<file path="config.mk">
export PLATFORM = ihp-sg13g2
export DESIGN_NAME = skeeball_lane_ctrl
export DESIGN_NICKNAME = d
export VERILOG_FILES = /design/src/rtl/skeeball_pkg.sv /design/src/rtl/skeeball_rr_arbiter.sv /design/src/rtl/skeeball_lane_ctrl.sv
export SDC_FILE = /design/constraint.sdc
export NUM_CORES = 1
export LEC_CHECK = 0
export BUFFER_PORTS_ARGS = -buffer_cell sg13g2_buf_2
export CAP_MARGIN = 20
export CORE_MARGIN = 25
export CORE_UTILIZATION = 40
export CTS_CLUSTER_DIAMETER = 80
export DETAILED_ROUTE_END_ITERATION = 7
export PLACE_DENSITY_LB_ADDON = 0.3
export SYNTH_ARGS = -nofsm -noshare
export SYNTH_HDL_FRONTEND = slang
export SYNTH_SLANG_ARGS = --single-unit
</file>
<file path="constraint.sdc">
create_clock -name clk -period 2.05 [get_ports clk]
set_input_delay 0.205 -clock clk [delete_from_list [all_inputs] [get_ports clk]]
set_output_delay 0.205 -clock clk [all_outputs]
set_load 0.1 [all_outputs]
</file>
<file path="src/rtl/skeeball_pkg.sv">
// Shared definitions for the skeeball lane controller: game states and hole point values.
// Latency: none (constants and a pure function).
// Backpressure: not applicable.
package skeeball_pkg;

  typedef enum logic [1:0] {
    ST_IDLE = 2'b00,
    ST_PLAY = 2'b01,
    ST_DONE = 2'b10
  } state_e;

  // Point values in units of 10
  localparam logic [3:0] PTS_100    = 4'd10;
  localparam logic [3:0] PTS_50     = 4'd5;
  localparam logic [3:0] PTS_40     = 4'd4;
  localparam logic [3:0] PTS_30     = 4'd3;
  localparam logic [3:0] PTS_20     = 4'd2;
  localparam logic [3:0] PTS_10     = 4'd1;
  localparam logic [3:0] PTS_GUTTER = 4'd0;

  // Highest set sensor wins when several holes report at once
  function automatic logic [3:0] hole_to_points(input logic [6:0] h);
    logic [3:0] p;
    p = PTS_GUTTER;
    if      (h[6]) p = PTS_100;
    else if (h[5]) p = PTS_50;
    else if (h[4]) p = PTS_40;
    else if (h[3]) p = PTS_30;
    else if (h[2]) p = PTS_20;
    else if (h[1]) p = PTS_10;
    return p;
  endfunction

endpackage

</file>
<file path="src/rtl/skeeball_rr_arbiter.sv">
// Round-robin arbiter: picks the first requester at or after the pointer, one-hot grant.
// Latency: grant is combinational from req; pointer moves past the winner at the next edge.
// Backpressure: en=0 suppresses all grants; clr returns the pointer to lane 0.
module skeeball_rr_arbiter #(
  parameter int NUM_LANES = 2
) (
  input  logic                 clk,
  input  logic                 rst_n,
  input  logic                 clr,
  input  logic                 en,
  input  logic [NUM_LANES-1:0] req,
  output logic [NUM_LANES-1:0] gnt
);

  localparam int PTR_W = (NUM_LANES > 1) ? $clog2(NUM_LANES) : 1;

  logic [PTR_W-1:0] ptr_q;
  logic [PTR_W-1:0] gidx;
  logic [PTR_W-1:0] sel;
  logic             found;
  int               idx;

  // Scan lanes starting at the pointer, wrapping, and take the first request
  always_comb begin
    gnt   = '0;
    found = 1'b0;
    gidx  = '0;
    idx   = 0;
    sel   = '0;
    for (int i = 0; i < NUM_LANES; i++) begin
      idx = int'(ptr_q) + i;
      if (idx >= NUM_LANES) idx = idx - NUM_LANES;
      sel = idx[PTR_W-1:0];
      if (en && !found && req[sel]) begin
        gnt[sel] = 1'b1;
        found    = 1'b1;
        gidx     = sel;
      end
    end
  end

  // Pointer lands just after the lane that was served
  always_ff @(posedge clk or negedge rst_n) begin
    if (!rst_n)      ptr_q <= '0;
    else if (clr)    ptr_q <= '0;
    else if (found)  ptr_q <= (int'(gidx) == NUM_LANES - 1) ? '0 : gidx + PTR_W'(1);
  end

endmodule

</file>
<file path="src/rtl/skeeball_lane_ctrl.sv">
// Multi-lane skeeball controller: sensor sync, ball-event detect, shared adder, game FSM.
// Latency: raw rise sampled at edge k -> pending at k+2 -> score/balls at k+3 when uncontended.
// Backpressure: one pending event per lane; a further event while pending is dropped. SKEEBALL_HIGH_SCORE_EN adds high-score tracking.
module skeeball_lane_ctrl
  import skeeball_pkg::*;
#(
  parameter int NUM_LANES      = 2,
  parameter int BALLS_PER_GAME = 9,
  parameter int SCORE_W        = 8
) (
  input  logic                         clk,
  input  logic                         rst_n,
  input  logic                         start,
  input  logic [7*NUM_LANES-1:0]       hole,
  output logic [SCORE_W*NUM_LANES-1:0] score,
  output logic [4*NUM_LANES-1:0]       balls,
  output logic [1:0]                   state,
  output logic [NUM_LANES-1:0]         grant,
  output logic                         drop,
  output logic [SCORE_W-1:0]           high_score,
  output logic                         new_high
);

  logic [7*NUM_LANES-1:0] sync1_q, sync2_q;
  logic [NUM_LANES-1:0]   prev_or_q, lane_or, evt, accept, set_pend, drop_vec, pend_q;
  logic [3:0]             val_q   [NUM_LANES];
  logic [3:0]             balls_q [NUM_LANES];
  logic [SCORE_W-1:0]     score_q [NUM_LANES];
  logic [SCORE_W-1:0]     sat_sum [NUM_LANES];
  logic [SCORE_W:0]       raw_sum [NUM_LANES];
  logic                   drop_q, in_play, all_done;
  state_e                 state_q, state_d;

  // Two-flop synchronizer plus last-cycle OR per lane for edge detection
  always_ff @(posedge clk or negedge rst_n) begin
    if (!rst_n) begin
      sync1_q   <= '0;
      sync2_q   <= '0;
      prev_or_q <= '0;
    end else begin
      sync1_q   <= hole;
      sync2_q   <= sync1_q;
      prev_or_q <= lane_or;
    end
  end

  // Event qualification; a granted lane can re-arm only if a ball remains after this update
  always_comb begin
    for (int l = 0; l < NUM_LANES; l++) begin
      lane_or[l]  = |sync2_q[7*l +: 7];
      evt[l]      = lane_or[l] & ~prev_or_q[l];
      accept[l]   = evt[l] && in_play && !start &&
                    (grant[l] ? (balls_q[l] > 4'd1) : (balls_q[l] != 4'd0));
      set_pend[l] = accept[l] & (~pend_q[l] | grant[l]);
      drop_vec[l] = accept[l] & pend_q[l] & ~grant[l];
      raw_sum[l]  = {1'b0, score_q[l]} + {{(SCORE_W-3){1'b0}}, val_q[l]};
      sat_sum[l]  = raw_sum[l][SCORE_W] ? '1 : raw_sum[l][SCORE_W-1:0];
    end
  end

  skeeball_rr_arbiter #(.NUM_LANES(NUM_LANES)) u_arb (
    .clk   (clk),
    .rst_n (rst_n),
    .clr   (start),
    .en    (~start),
    .req   (pend_q),
    .gnt   (grant)
  );

  // Per-lane score, ball count and pending event; start reloads every lane
  always_ff @(posedge clk or negedge rst_n) begin
    if (!rst_n) begin
      pend_q <= '0;
      for (int l = 0; l < NUM_LANES; l++) begin
        score_q[l] <= '0;
        balls_q[l] <= '0;
        val_q[l]   <= '0;
      end
    end else if (start) begin
      pend_q <= '0;
      for (int l = 0; l < NUM_LANES; l++) begin
        score_q[l] <= '0;
        balls_q[l] <= 4'(BALLS_PER_GAME);
        val_q[l]   <= '0;
      end
    end else begin
      for (int l = 0; l < NUM_LANES; l++) begin
        if (grant[l]) begin
          score_q[l] <= sat_sum[l];
          balls_q[l] <= balls_q[l] - 4'd1;
          pend_q[l]  <= 1'b0;
        end
        if (set_pend[l]) begin
          pend_q[l] <= 1'b1;
          val_q[l]  <= hole_to_points(sync2_q[7*l +: 7]);
        end
      end
    end
  end

  // Drop indication, registered
  always_ff @(posedge clk or negedge rst_n) begin
    if (!rst_n) drop_q <= 1'b0;
    else        drop_q <= |drop_vec;
  end

  // Game over once no lane has balls left or work outstanding
  always_comb begin
    all_done = (pend_q == '0);
    for (int l = 0; l < NUM_LANES; l++)
      if (balls_q[l] != 4'd0) all_done = 1'b0;
  end

  // FSM state register
  always_ff @(posedge clk or negedge rst_n) begin
    if (!rst_n) state_q <= ST_IDLE;
    else        state_q <= state_d;
  end

  // FSM next state; start wins from any state
  always_comb begin
    state_d = state_q;
    if (start) state_d = ST_PLAY;
    else begin
      case (state_q)
        ST_PLAY: if (all_done) state_d = ST_DONE;
        default: state_d = state_q;
      endcase
    end
  end

  // FSM outputs and packed output buses
  always_comb begin
    state   = state_q;
    in_play = (state_q == ST_PLAY);
    drop    = drop_q;
    for (int l = 0; l < NUM_LANES; l++) begin
      score[SCORE_W*l +: SCORE_W] = score_q[l];
      balls[4*l +: 4]             = balls_q[l];
    end
  end

`ifdef SKEEBALL_HIGH_SCORE_EN
  logic [SCORE_W-1:0] best_now, hs_q;
  logic               nh_q;

  // Best lane score at this moment
  always_comb begin
    best_now = '0;
    for (int l = 0; l < NUM_LANES; l++)
      if (score_q[l] > best_now) best_now = score_q[l];
  end

  // Record a new best at the end of a game; survives start
  always_ff @(posedge clk or negedge rst_n) begin
    if (!rst_n) begin
      hs_q <= '0;
      nh_q <= 1'b0;
    end else begin
      nh_q <= 1'b0;
      if (state_q == ST_PLAY && state_d == ST_DONE && best_now > hs_q) begin
        hs_q <= best_now;
        nh_q <= 1'b1;
      end
    end
  end

  assign high_score = hs_q;
  assign new_high   = nh_q;
`else
  assign high_score = '0;
  assign new_high   = 1'b0;
`endif

endmodule

</file>
==> results of run 1 <==
[state kept, by name, summed over array words and instances (netlist names)]
register     cells
sync2_q         14
pend_q           2
u_arb.ptr_q      1
balls            8
state            2
sync1_q         14
score           16
drop             1
val_q            8
prev_or_q        2
[Yosys cell counts]
cell type  number
nor2b_2         1
nand2_1        15
nor4_1          5
nor4_2          1
nand2b_1        5
nor3_2          2
nand4_1         4
nand3b_1        1
buf_2           2
nor3_1         16
and4_1          5
buf_1          12
mux2_1         11
nor2_1         26
or3_1           3
nor2b_1        13
and3_2          1
a221oi_1       10
nor2_2          1
xnor2_1         7
nand3_1         7
inv_1          22
and2_1         10
dfrbpq_1       68
o21ai_1        23
a21o_1          8
buf_8           1
a21oi_1        15
tielo           1
and3_1          2
a22oi_1         2
xor2_1          3
[layout make-up]
type	instances	area, um^2
clock buffer	17	392
clock inverter	12	65.3
fill	793	7040
inverter	22	120
multi-input combinational	197	2060
sequential	68	3330
tie	9	65.3
timing repair buffer	77	771
[per-layer routing]
layer / vias to the layer above / share of wire [%] / global-route usage (%) / routed length, um
Metal1: 1283 / - / - / -
Metal2: 978 / 53 / 11.6 / 4890
Metal3: 29 / 46 / 7.58 / 4270
Metal4: 2 / 1.7 / 0 / 154
Metal5: - / 0.011 / 0 / 1
[worst max path at each step]
stage | start | to | slack (ns) | cells after the start
finish | pend_q[0] | grant[1] | 0.69 | 4
global route | pend_q[0] | grant[1] | 0.57 | 4
CTS | pend_q[0] | grant[1] | 0.67 | 4
detailed placement | pend_q[0] | val_q[1] | 0.76 | 6
global placement | pend_q[0] | val_q[3] | 0.82 | 6
floorplan | pend_q[1] | val_q[3] | 0.58 | 6
[logic make-up after synthesis]
kind of cell | count (synthesis) | synth area share (%)
AO/OA/AOI/OAI | 58 | 10.9
buffers and inverters | 37 | 4.41
multiplexers | 11 | 3.54
flip-flops | 68 | 59.0
XOR/XNOR | 10 | 2.57
other | 1 | 0.129
AND/OR/NAND/NOR | 118 | 19.5
[layout by cell type (no fill, tap or decap), types with 3 or more instances in the layout]
cell type	count
nor3_1	16
xnor2_1	7
o21ai_1	23
xor2_1	3
inv_1	34
buf_2	47
nand3_1	7
nor2_1	26
nand2_1	15
or3_1	3
a21oi_1	15
a221oi_1	10
nand2b_1	5
nand4_1	4
nor2b_1	13
buf_8	16
tielo	9
a21o_1	8
dlygate4sd3_1	14
nor4_1	5
mux2_1	11
and4_1	5
and2_1	10
dfrbpq_1	68
buf_1	16
[per-stage QoR]
stage                     hold WS [ns]  utilization (%)
after floorplan                  0.184                -
after global routing            0.0456             49.1
after CTS                       0.0681             49.1
after detailed placement         0.184             44.2
after global placement           0.185             44.2
final                           0.0758             49.1
[power groups by stage]
stage	Sequential (uW)	Clock, uW	Combinational, uW
5_1_grt	1790	1070	110
2_1_floorplan	1810	0	52.9
3_3_place_gp	1810	0	84.7
6_report	1790	971	102
3_5_place_dp	1810	0	85.5
4_1_cts	1790	1000	101
==> impl_results.md, run 1 <==
- Status: finished, violations left
- Violated checks: fanout limit
- Final hold violations: 0
- Number of port buffers: 45
- Max-fanout violation count: 1
- Worst min path class: input pin to async pin
- Tap Cells: 0
- Starting Density: between 40% and 50%
- Worst EP arrival: about 1.2 ns
- Drt total wl: ~9300 um
- Synth unique cells: 32
- Critical R2R Capture: val_q[1]
- Largest net degree at the start of global routing: 17
- CP delay by family, top: buffers and inverters
- FF+latch count, synth: 68
- PnR worst setup slack: ~0.7 ns
- Maximum root-to-sink buffer count: 2
- Setup Fix Bufs, Post-CTS: 0
- CTS Buf Count: 17
- Number of vias per cell: between 5 and 6
- Worst Tran Pin Value: around 0.33 ns
- NetSw: between 400 and 500 uW
- Post-layout net count: 409
- Ant diodes: 0
- Placed Cells: around 360
- GP Congestion: ~0.5
- DIE AREA: roughly 0.028 mm^2
- Synth top area share: between 50% and 60%
- Num rows: 31
- CTS tree: built
- Finish-stage setup viols: 0
- Final Skew: ~0.0046 ns
- Antenna Nets Post-Route: 0
- Switching share of total power: approximately 15%
- Cells after synthesis: 303
- FF-to-FF Start: pend_q[0]
- Worst setup SP type: flip-flop
- Setup_tns: 0 ns
- PostCTS Resize Cnt: 0
- R2R Setup Slk: roughly 0.74 ns
- Tcrit/Tclk final: 66.5%
- CP bufs+invs: 2
- Top cells by area, synth: dfrbpq_1, o21ai_1, mux2_1
- Clock power frac: between 30% and 40%
- DR WL/cell: roughly 23 um
- Max-cap violations: 0
- Clock-pin slew on the worst setup and hold paths: 0.03 ns
- DP HPWL: around 6900 um
- DRT Pass-1 Iters: 4
- Design area: 0.00680 mm^2
- Dpl cell area: 0.00611 mm^2
- CP peak stage delay: approximately 0.26 ns
- Mapped Area: about 0.0056 mm^2
- Total power: between 2000 and 3000 uW
- H-tree Lvls: 4
- Share of layout cells above drive strength 1: between 10% and 20%
- Cell at the root of the clock tree: buf_4
- Leak: between 0.4 and 0.5 uW
- Dpl ws: 0.758 ns
- Max Clock Freq: around 0.73 GHz
- Final slew viol count: 0
- Hold buffer count at cts: 14
- Relative slew margins: approximately 87%
- Global-route wire length before repair: ~15000 um
- 1st-iter DRT viols: 165
- DR DRC count: 0
- Avg Inst Size Synth: ~19 um^2
- RSZ-0062 raised after global routing: false
- Worst setup path class: flip-flop to primary output
- Clock Latency Late Sink: between 0.3 and 0.4 ns
- Internal: 2420 uW
- Fin cells: roughly 400
- Tot GR Track Use: 4.69%
- Crit path cell chain: buf_1, nor2b_2, nor3_2, buf_2
- Worst setup EP type: primary output
- Pwr dens: 421 mW/mm^2
- Area Growth Syn to Fin: 20.5%
- Sequential area share after synthesis: around three fifths
- DR vias: between 2k and 2.5k
- Slowest cell on crit path: buf_2
- Num ports: 55
- CTS sink cnt: 68
- Die outline height: roughly 170 um
- Worst EP required: ~1.9 ns
- Flop pwr share: about 63%
- Fin crit period: approximately 1.4 ns
- Number of global-route vias before repair: around 2.4k
- Grt ovf: 0
- Initial antenna violation count: 0
- Core area: about 0.014 mm^2
- Logic gate share of total power: 3.6%
- Synth warn: 1
- Max FO, Critical Path: 6
- Area leader, netlist: dfrbpq_1
- Max VDD drop: 4160 uV
- Die W: between 150 and 200 um
- R2r worst-path depth: 6
Power figures use the tool's default switching activity.
==> run 2, diff against run 1 <==
clock period = 1.3 ns   (was 2.05 ns; I/O delays follow)
==> impl_results.md, run 2 (synthesis gave the netlist of run 1 again) <==
- Initial antenna violation count: 0 (unchanged)
- Dpl ws: 0.142 ns (-0.616 ns)
- Metal2 usage: 11.9% (+0.22 points)
- Worst EP arrival: 1.07 ns (-0.09 ns)
- H-tree Lvls: 4 (unchanged)
- CTS tree: built
- Metal3 routed WL: 4380 um (+2.7%)
- 1st-iter DRT viols: 103 (-38%)
- Share of layout cells above drive strength 1: 20.3% (+2.9 points)
- Pwr dens: 660 mW/mm^2 (+57%)
- Worst Tran Pin Value: 0.294 ns (-0.0327 ns)
- DRT Pass-1 Iters: 5 (+1)
- DR WL/cell: 23.5 um (+1.6%)
- Most frequent cells in the layout: dfrbpq_1, buf_2, inv_1, nor2_1, o21ai_1
- DP HPWL: 7200 um (+4.3%)
- FF-to-FF Start: val_q[1]
- Setup Fix Bufs, Post-CTS: 0 (unchanged)
- DIE AREA: 0.0285 mm^2 (unchanged)
- Global-route wire length before repair: 15400 um (+2.5%)
- DR DRC count: 0 (unchanged)
- Number of port buffers: 45 (unchanged)
- Max-fanout violation count: 1 (unchanged)
- GP Congestion: 0.507 (-0.86%)
- Worst setup EP type: primary output
- Tot GR Track Use: 4.73% (+0.035 points)
- Grt ovf: 0 (unchanged)
- Status: finished, violations left
- Routed length on Metal2: 5130 um (+5.0%)
- Num ports: 55 (unchanged)
- Clock Latency Late Sink: 0.33 ns (about the same)
- Max reg flops: 16 (unchanged)
- Violated checks: fanout limit
- Tcrit/Tclk final: between 90 and 100%
- PnR worst setup slack: 0.0959 ns (-0.591 ns)
- Number of global-route vias before repair: 2468 (+4.1%)
- Number of vias per cell: 5.85 (+2.7%)
- Leak: 0.474 uW (-0.70%)
- R2R Setup Slk: 0.13 ns (-0.61 ns)
- Final slew viol count: 0 (unchanged)
- Num rows: 31 (unchanged)
- CTS Buf Count: 17 (unchanged)
- DR vias: 2388 (+4.2%)
- Relative slew margins: 88.3% (+1.3 points)
- Final core utilization: 49.8% (+0.69 points)
- Worst EP required: 1.17 ns (-0.68 ns)
- Final hold violations: 0 (unchanged)
- Starting Density: 40.8% (unchanged)
- Fin crit period: between 1 and 1.5 ns
- Cell at the root of the clock tree: buf_4
- Metal3 Resource Use GR: 7.53% (-0.049 points)
- Metal4 Use GR: 0% (unchanged)
- Top Usage Layer GRT: Metal2
- Drt total wl: 9600 um (+3.1%)
- Max-cap violations: 0 (unchanged)
- Antenna Nets Post-Route: 0 (unchanged)
- Die W: 169 um (unchanged)
- CTS sink cnt: 68 (unchanged)
- Core area: 0.0138 mm^2 (unchanged)
- Ant diodes: 0 (unchanged)
- Post-layout net count: 413 (+0.98%)
- Largest net degree at the start of global routing: 17 (unchanged)
- Worst min path class: input pin to async pin
- Tap Cells: 0 (unchanged)
- R2r worst-path depth: 5 (-1)
- Wire length on Metal4: 84 um (-45%)
- Clock-pin slew on the worst setup and hold paths: 0.03 ns (about the same)
- Die outline height: 169 um (unchanged)
- RSZ-0062 raised after global routing: false
- Maximum root-to-sink buffer count: 2 (unchanged)
- Final Skew: 0.00309 ns (-0.00154 ns)
- Max FO, Critical Path: 6 (unchanged)
- Finish-stage setup viols: 0 (unchanged)
- Filler Cells Inserted: 781 (-1.5%)
- Commonest non-fill, non-tap cell in the layout: dfrbpq_1
- Max VDD drop: 6770 uV (+63%)
- Worst setup SP type: flip-flop
- Critical R2R Capture: score[14]
- Worst setup path class: flip-flop to primary output
- Final Hold Slack: 0.0407 ns (-0.0350 ns)
- Max Clock Freq: 0.830 GHz
- Area Growth Syn to Fin: 22.2%
==> run 2: cell type report <==
type                       count  area (um^2)  area share (%)
clock inverter                12         65.3           0.947
multi-input combinational    197         2060            29.8
timing repair buffer          81          829            12.0
sequential                    68         3350            48.6
inverter                      22          122            1.76
clock buffer                  19          406            5.89
tie                            9         65.3           0.947
==> run 2: how the worst max path moves through the flow <==
stage,startpoint,end,cells after the start
after floorplan,pend_q[0],val_q[3],6
final,u_arb.ptr_q,grant[1],3
after global placement,pend_q[0],val_q[0],5
after detailed placement,val_q[1],score[14],5
after CTS,start,grant[0],5
after global routing,u_arb.ptr_q,grant[1],3
==> run 2: repair_timing <==
action | 4_1_cts | 5_1_grt
endpoints found under the setup margin | 0 | 1
hold endpoints to repair | 15 | 0
hold buffers | 15 | 0
resized for setup | 0 | 1
==> run 2: per-layer routing <==
layer   part of all wire, %  up-vias
Metal1                    -     1297
Metal4                 0.88        0
Metal3                   46       39
Metal2                   53     1052
Metal5                    0        -
==> run 2: stage by stage <==
step                      instances  power, uW  area, um^2  TNS (ns)
after floorplan                 311       2930        5740    -0.720
after global placement          362       2990        6170         0
after detailed placement        362       2990        6170         0
after CTS                       408       4590        6890         0
after global routing            408       4710        6900         0
final                           408       4560        6900         0
==> run 2: worst max-delay path, stage by stage, from the launching register on <==
cell	delay [ns]
dfrbpq_1	0.24
nor2b_2	0.08
nor3_2	0.16
buf_2	0.27
==> run 2: where the power goes <==
group          switching, uW  total [uW]  internal [uW]
clock network            593        1560            970
registers               11.4        2820           2810
logic                    110         167           56.4
total                    714        4560           3840
==> run 3, diff against run 2 <==
ABC_AREA = 1   (was default)
BUFFER_PORTS_ARGS = default   (was -buffer_cell sg13g2_buf_2)
DONT_BUFFER_PORTS = 1   (was default)
SYNTH_HIERARCHICAL = 1   (was default)
==> impl_results.md, run 3 <==
- Status: finished, violations left
- Violated checks: fanout limit
- Cell at the root of the clock tree: buf_4
- Max reg flops: 16 (unchanged)
- Slowest cell on crit path: dfrbpq_2
- Sequential area share after synthesis: 61.7% (+2.6 points)
- Num ports: 55 (unchanged)
- CTS Buf Count: 17 (unchanged)
- Tap Cells: 0 (unchanged)
- Most frequent cells in the layout: nand2_1, dfrbpq_1, buf_1, inv_1, dlygate4sd3_1
- Largest net degree at the start of global routing: 69 (+52)
- CTS sink cnt: 68 (unchanged)
- Worst setup EP type: flip-flop
- R2r worst-path depth: 12 (+7)
- Most used DFF post-synth: dfrbpq_1
- Global-route wire length before repair: 14600 um (-5.1%)
- Fin cells: 412 (+0.98%)
- DR DRC count: 0 (unchanged)
- Hold Crit Start: start
- Max FO, Critical Path: 6 (unchanged)
- DRT Pass-1 Iters: 4 (-1)
- Core area: 0.0131 mm^2 (-5.2%)
- 1st-iter DRT viols: 102 (-0.97%)
- Count leader, synth: nand2_1
- Starting Density: 41.2% (+0.39 points)
- GP Congestion: 0.479 (-5.4%)
- WHS Path Cells: 5
- Clock-pin slew on the worst setup and hold paths: 0.03 ns (about the same)
- Post-synthesis mux area share: 0.336% (-3.2 points)
- Finish-stage setup viols: 0 (unchanged)
- Leak: 0.445 uW (-6.1%)
- Synth unique cells: 26 (-19%)
- Die outline height: 166 um (-1.5%)
- Share of layout cells above drive strength 1: 17.5% (-2.9 points)
- Number of port buffers: 0 (-100%)
- Relative slew margins: 81.3% (-7.0 points)
- Synth top area share: 61.7% (+2.6 points)
- Worst setup SP type: flip-flop
- Antenna Nets Post-Route: 0 (unchanged)
- DR WL/cell: 22.5 um (-4.5%)
- Tot GR Track Use: 4.68% (-0.051 points)
- Pwr dens: 690 mW/mm^2 (+4.4%)
- CP peak stage delay: 0.21 ns (-0.06 ns)
- WHS Endpoint: val_q[0]
- Metal3 routed WL: 4220 um (-3.6%)
- Worst setup path class: flip-flop to flip-flop
- Area leader, netlist: dfrbpq_1
- Num rows: 30 (-3.2%)
- DR vias: 2195 (-8.1%)
- Initial antenna violation count: 0 (unchanged)
- Compound-Gate Fraction of Synth Area: 7.02% (-3.8 points)
- Max Clock Freq: 0.816 GHz (-1.7%)
- CP delay by family, top: simple AND/OR/NAND/NOR gates
- Final slew viol count: 0 (unchanged)
- Dpl cell area: 0.00566 mm^2 (-8.3%)
- Grt ovf: 0 (unchanged)
- PnR worst setup slack: 0.0751 ns (-0.0208 ns)
- R2R Setup Slk: 0.08 ns (-0.05 ns)
- FF+latch count, synth: 68 (unchanged)
- Number of vias per cell: 5.33 (-9.0%)
- Cells after synthesis: 313 (+3.3%)
- Area Growth Syn to Fin: 23.8%
- Placed Cells: 343 (-5.2%)
- H-tree Lvls: 4 (unchanged)
- Worst EP required: 1.51 ns (+0.34 ns)
- Top cells by area, synth: dfrbpq_1, nand2_1, inv_1
- Top layer in use: Metal4
- Commonest non-fill, non-tap cell in the layout: nand2_1
- Max-cap violations: 0 (unchanged)
- Die W: 166 um (-1.5%)
- Filler Cells Inserted: 733 (-6.1%)
- Worst Tran Pin Value: 0.470 ns (+0.176 ns)
- Post-layout net count: 416 (+0.73%)
- Max VDD drop: 7210 uV (+6.5%)
- Avg Inst Size Synth: 17.3 um^2 (-7.3%)
- Simple-Gate Fraction of Synth Area: 22.1% (+2.7 points)
- Critical R2R Capture: pend_q[1]
- FF-to-FF Start: pend_q[1]
- Routed length on Metal2: 4910 um (-4.5%)
- Wire length on Metal4: 131 um (+56%)
- Ant diodes: 0 (unchanged)
- CP bufs+invs: 5 (+4)
- Design area: 0.00669 mm^2 (-3.0%)
- Drt total wl: 9260 um (-3.6%)
- Dpl ws: 0.0151 ns (-0.127 ns)
- Final Hold Slack: 0.0166 ns (-0.0241 ns)
- RSZ-0062 raised after global routing: true
- Max-fanout violation count: 2 (+1)
- Top cells by count, synth: nand2_1, dfrbpq_1, inv_1
- Worst EP arrival: 1.43 ns (+0.36 ns)
- Final Skew: 0.00276 ns (-0.000326 ns)
- Mapped Area: 0.00540 mm^2 (-4.3%)
- Clock Latency Late Sink: 0.33 ns (about the same)
- Main combinational cell family by area after synthesis: simple AND/OR/NAND/NOR gates
- Number of global-route vias before repair: 2289 (-7.3%)
- DP HPWL: 5990 um (-17%)
- DIE AREA: 0.0276 mm^2 (-3.0%)
- Fin crit period: 1.22 ns (+0.0208 ns)
- Xor and xnor area share after synthesis: 3.76% (+1.2 points)
- Tcrit/Tclk final: 94.2% (+1.6 points)
- Synth warn: 4 (+3)
- Final hold violations: 0 (unchanged)
- Maximum root-to-sink buffer count: 2 (unchanged)
- CTS tree: built
- Worst min path class: input pin to flip-flop
- Crit path cell chain: nand2_2, inv_2, nand2_2, inv_4, nor2_2, nor4_2, nor3_2, nand3_1, buf_1, buf_2, buf_1, o21ai_1
## run 3: cell families (layout without fill, tap and decap cells)
| group | Yosys count | after routing |
|---|---|---|
| muxes | 1 | 1 |
| DFF | 68 | 68 |
| and+or+nand+nor | 146 | 146 |
| buffers and inverters | 44 | 135 |
| AOI/OAI and AO/OA | 39 | 39 |
| xor gates and xnor gates | 14 | 14 |
| other | 1 | 9 |
## run 3: what timing repair did
item | CTS | global route
pin swaps | 1 | 15
resized for setup | 5 | 15
setup buffers | 3 | 12
endpoints found under the hold margin | 107 | 68
hold buffers | 18 | 1
setup endpoints to repair | 3 | 22
## run 3: area by class of cell
type / count / area (um^2) / share of cell area [%]
flip-flops and latches: 68 / 3360 / 50.2
tie cells: 9 / 65.3 / 0.976
multi-input cells: 200 / 1870 / 27.9
inverters: 33 / 201 / 3.01
clock buffers: 20 / 414 / 6.18
clock inverters: 12 / 65.3 / 0.976
repair buffers: 70 / 719 / 10.7
## run 3: metal layers
layer | track usage (%) | up-vias
Metal1 | - | 1219
Metal2 | 11.4 | 949
Metal3 | 7.67 | 27
Metal4 | 0.0318 | 0
Metal5 | 0 | -
## run 3: worst max path at each step
stage                 to  depth (start not counted)      start  slack [ns]
2_1_floorplan   val_q[5]                          9  pend_q[0]       -0.08
3_3_place_gp    val_q[2]                         10  pend_q[1]        0.03
3_5_place_dp    val_q[2]                         12  pend_q[1]        0.02
4_1_cts         val_q[2]                         10  pend_q[1]        0.03
5_1_grt        pend_q[1]                         12  pend_q[1]       -0.02
6_report       pend_q[1]                         12  pend_q[1]        0.08
## run 3: per-stage QoR
| step | power (uW) | TNS (ns) | util (%) |
|---|---|---|---|
| finish | 4610 | 0 | 51.0 |
| global route | 4770 | -0.0732 | 51.0 |
| CTS | 4610 | 0 | 49.4 |
| detailed placement | 2980 | 0 | 43.2 |
| global placement | 2980 | 0 | 43.2 |
| floorplan | 2980 | -0.336 | - |
## run 3: tightest hold or removal path: stages
cell,delay [ns]
inv_4,0.03
nand2_2,0.04
inv_2,0.04
nand2_1,0.04
o21ai_1,0.04
## run 3: report_power, final
part | switching (uW) | internal (uW) | total, uW
Combinational | 126 | 64.9 | 191
Sequential | 15.1 | 2830 | 2840
Clock | 600 | 980 | 1580
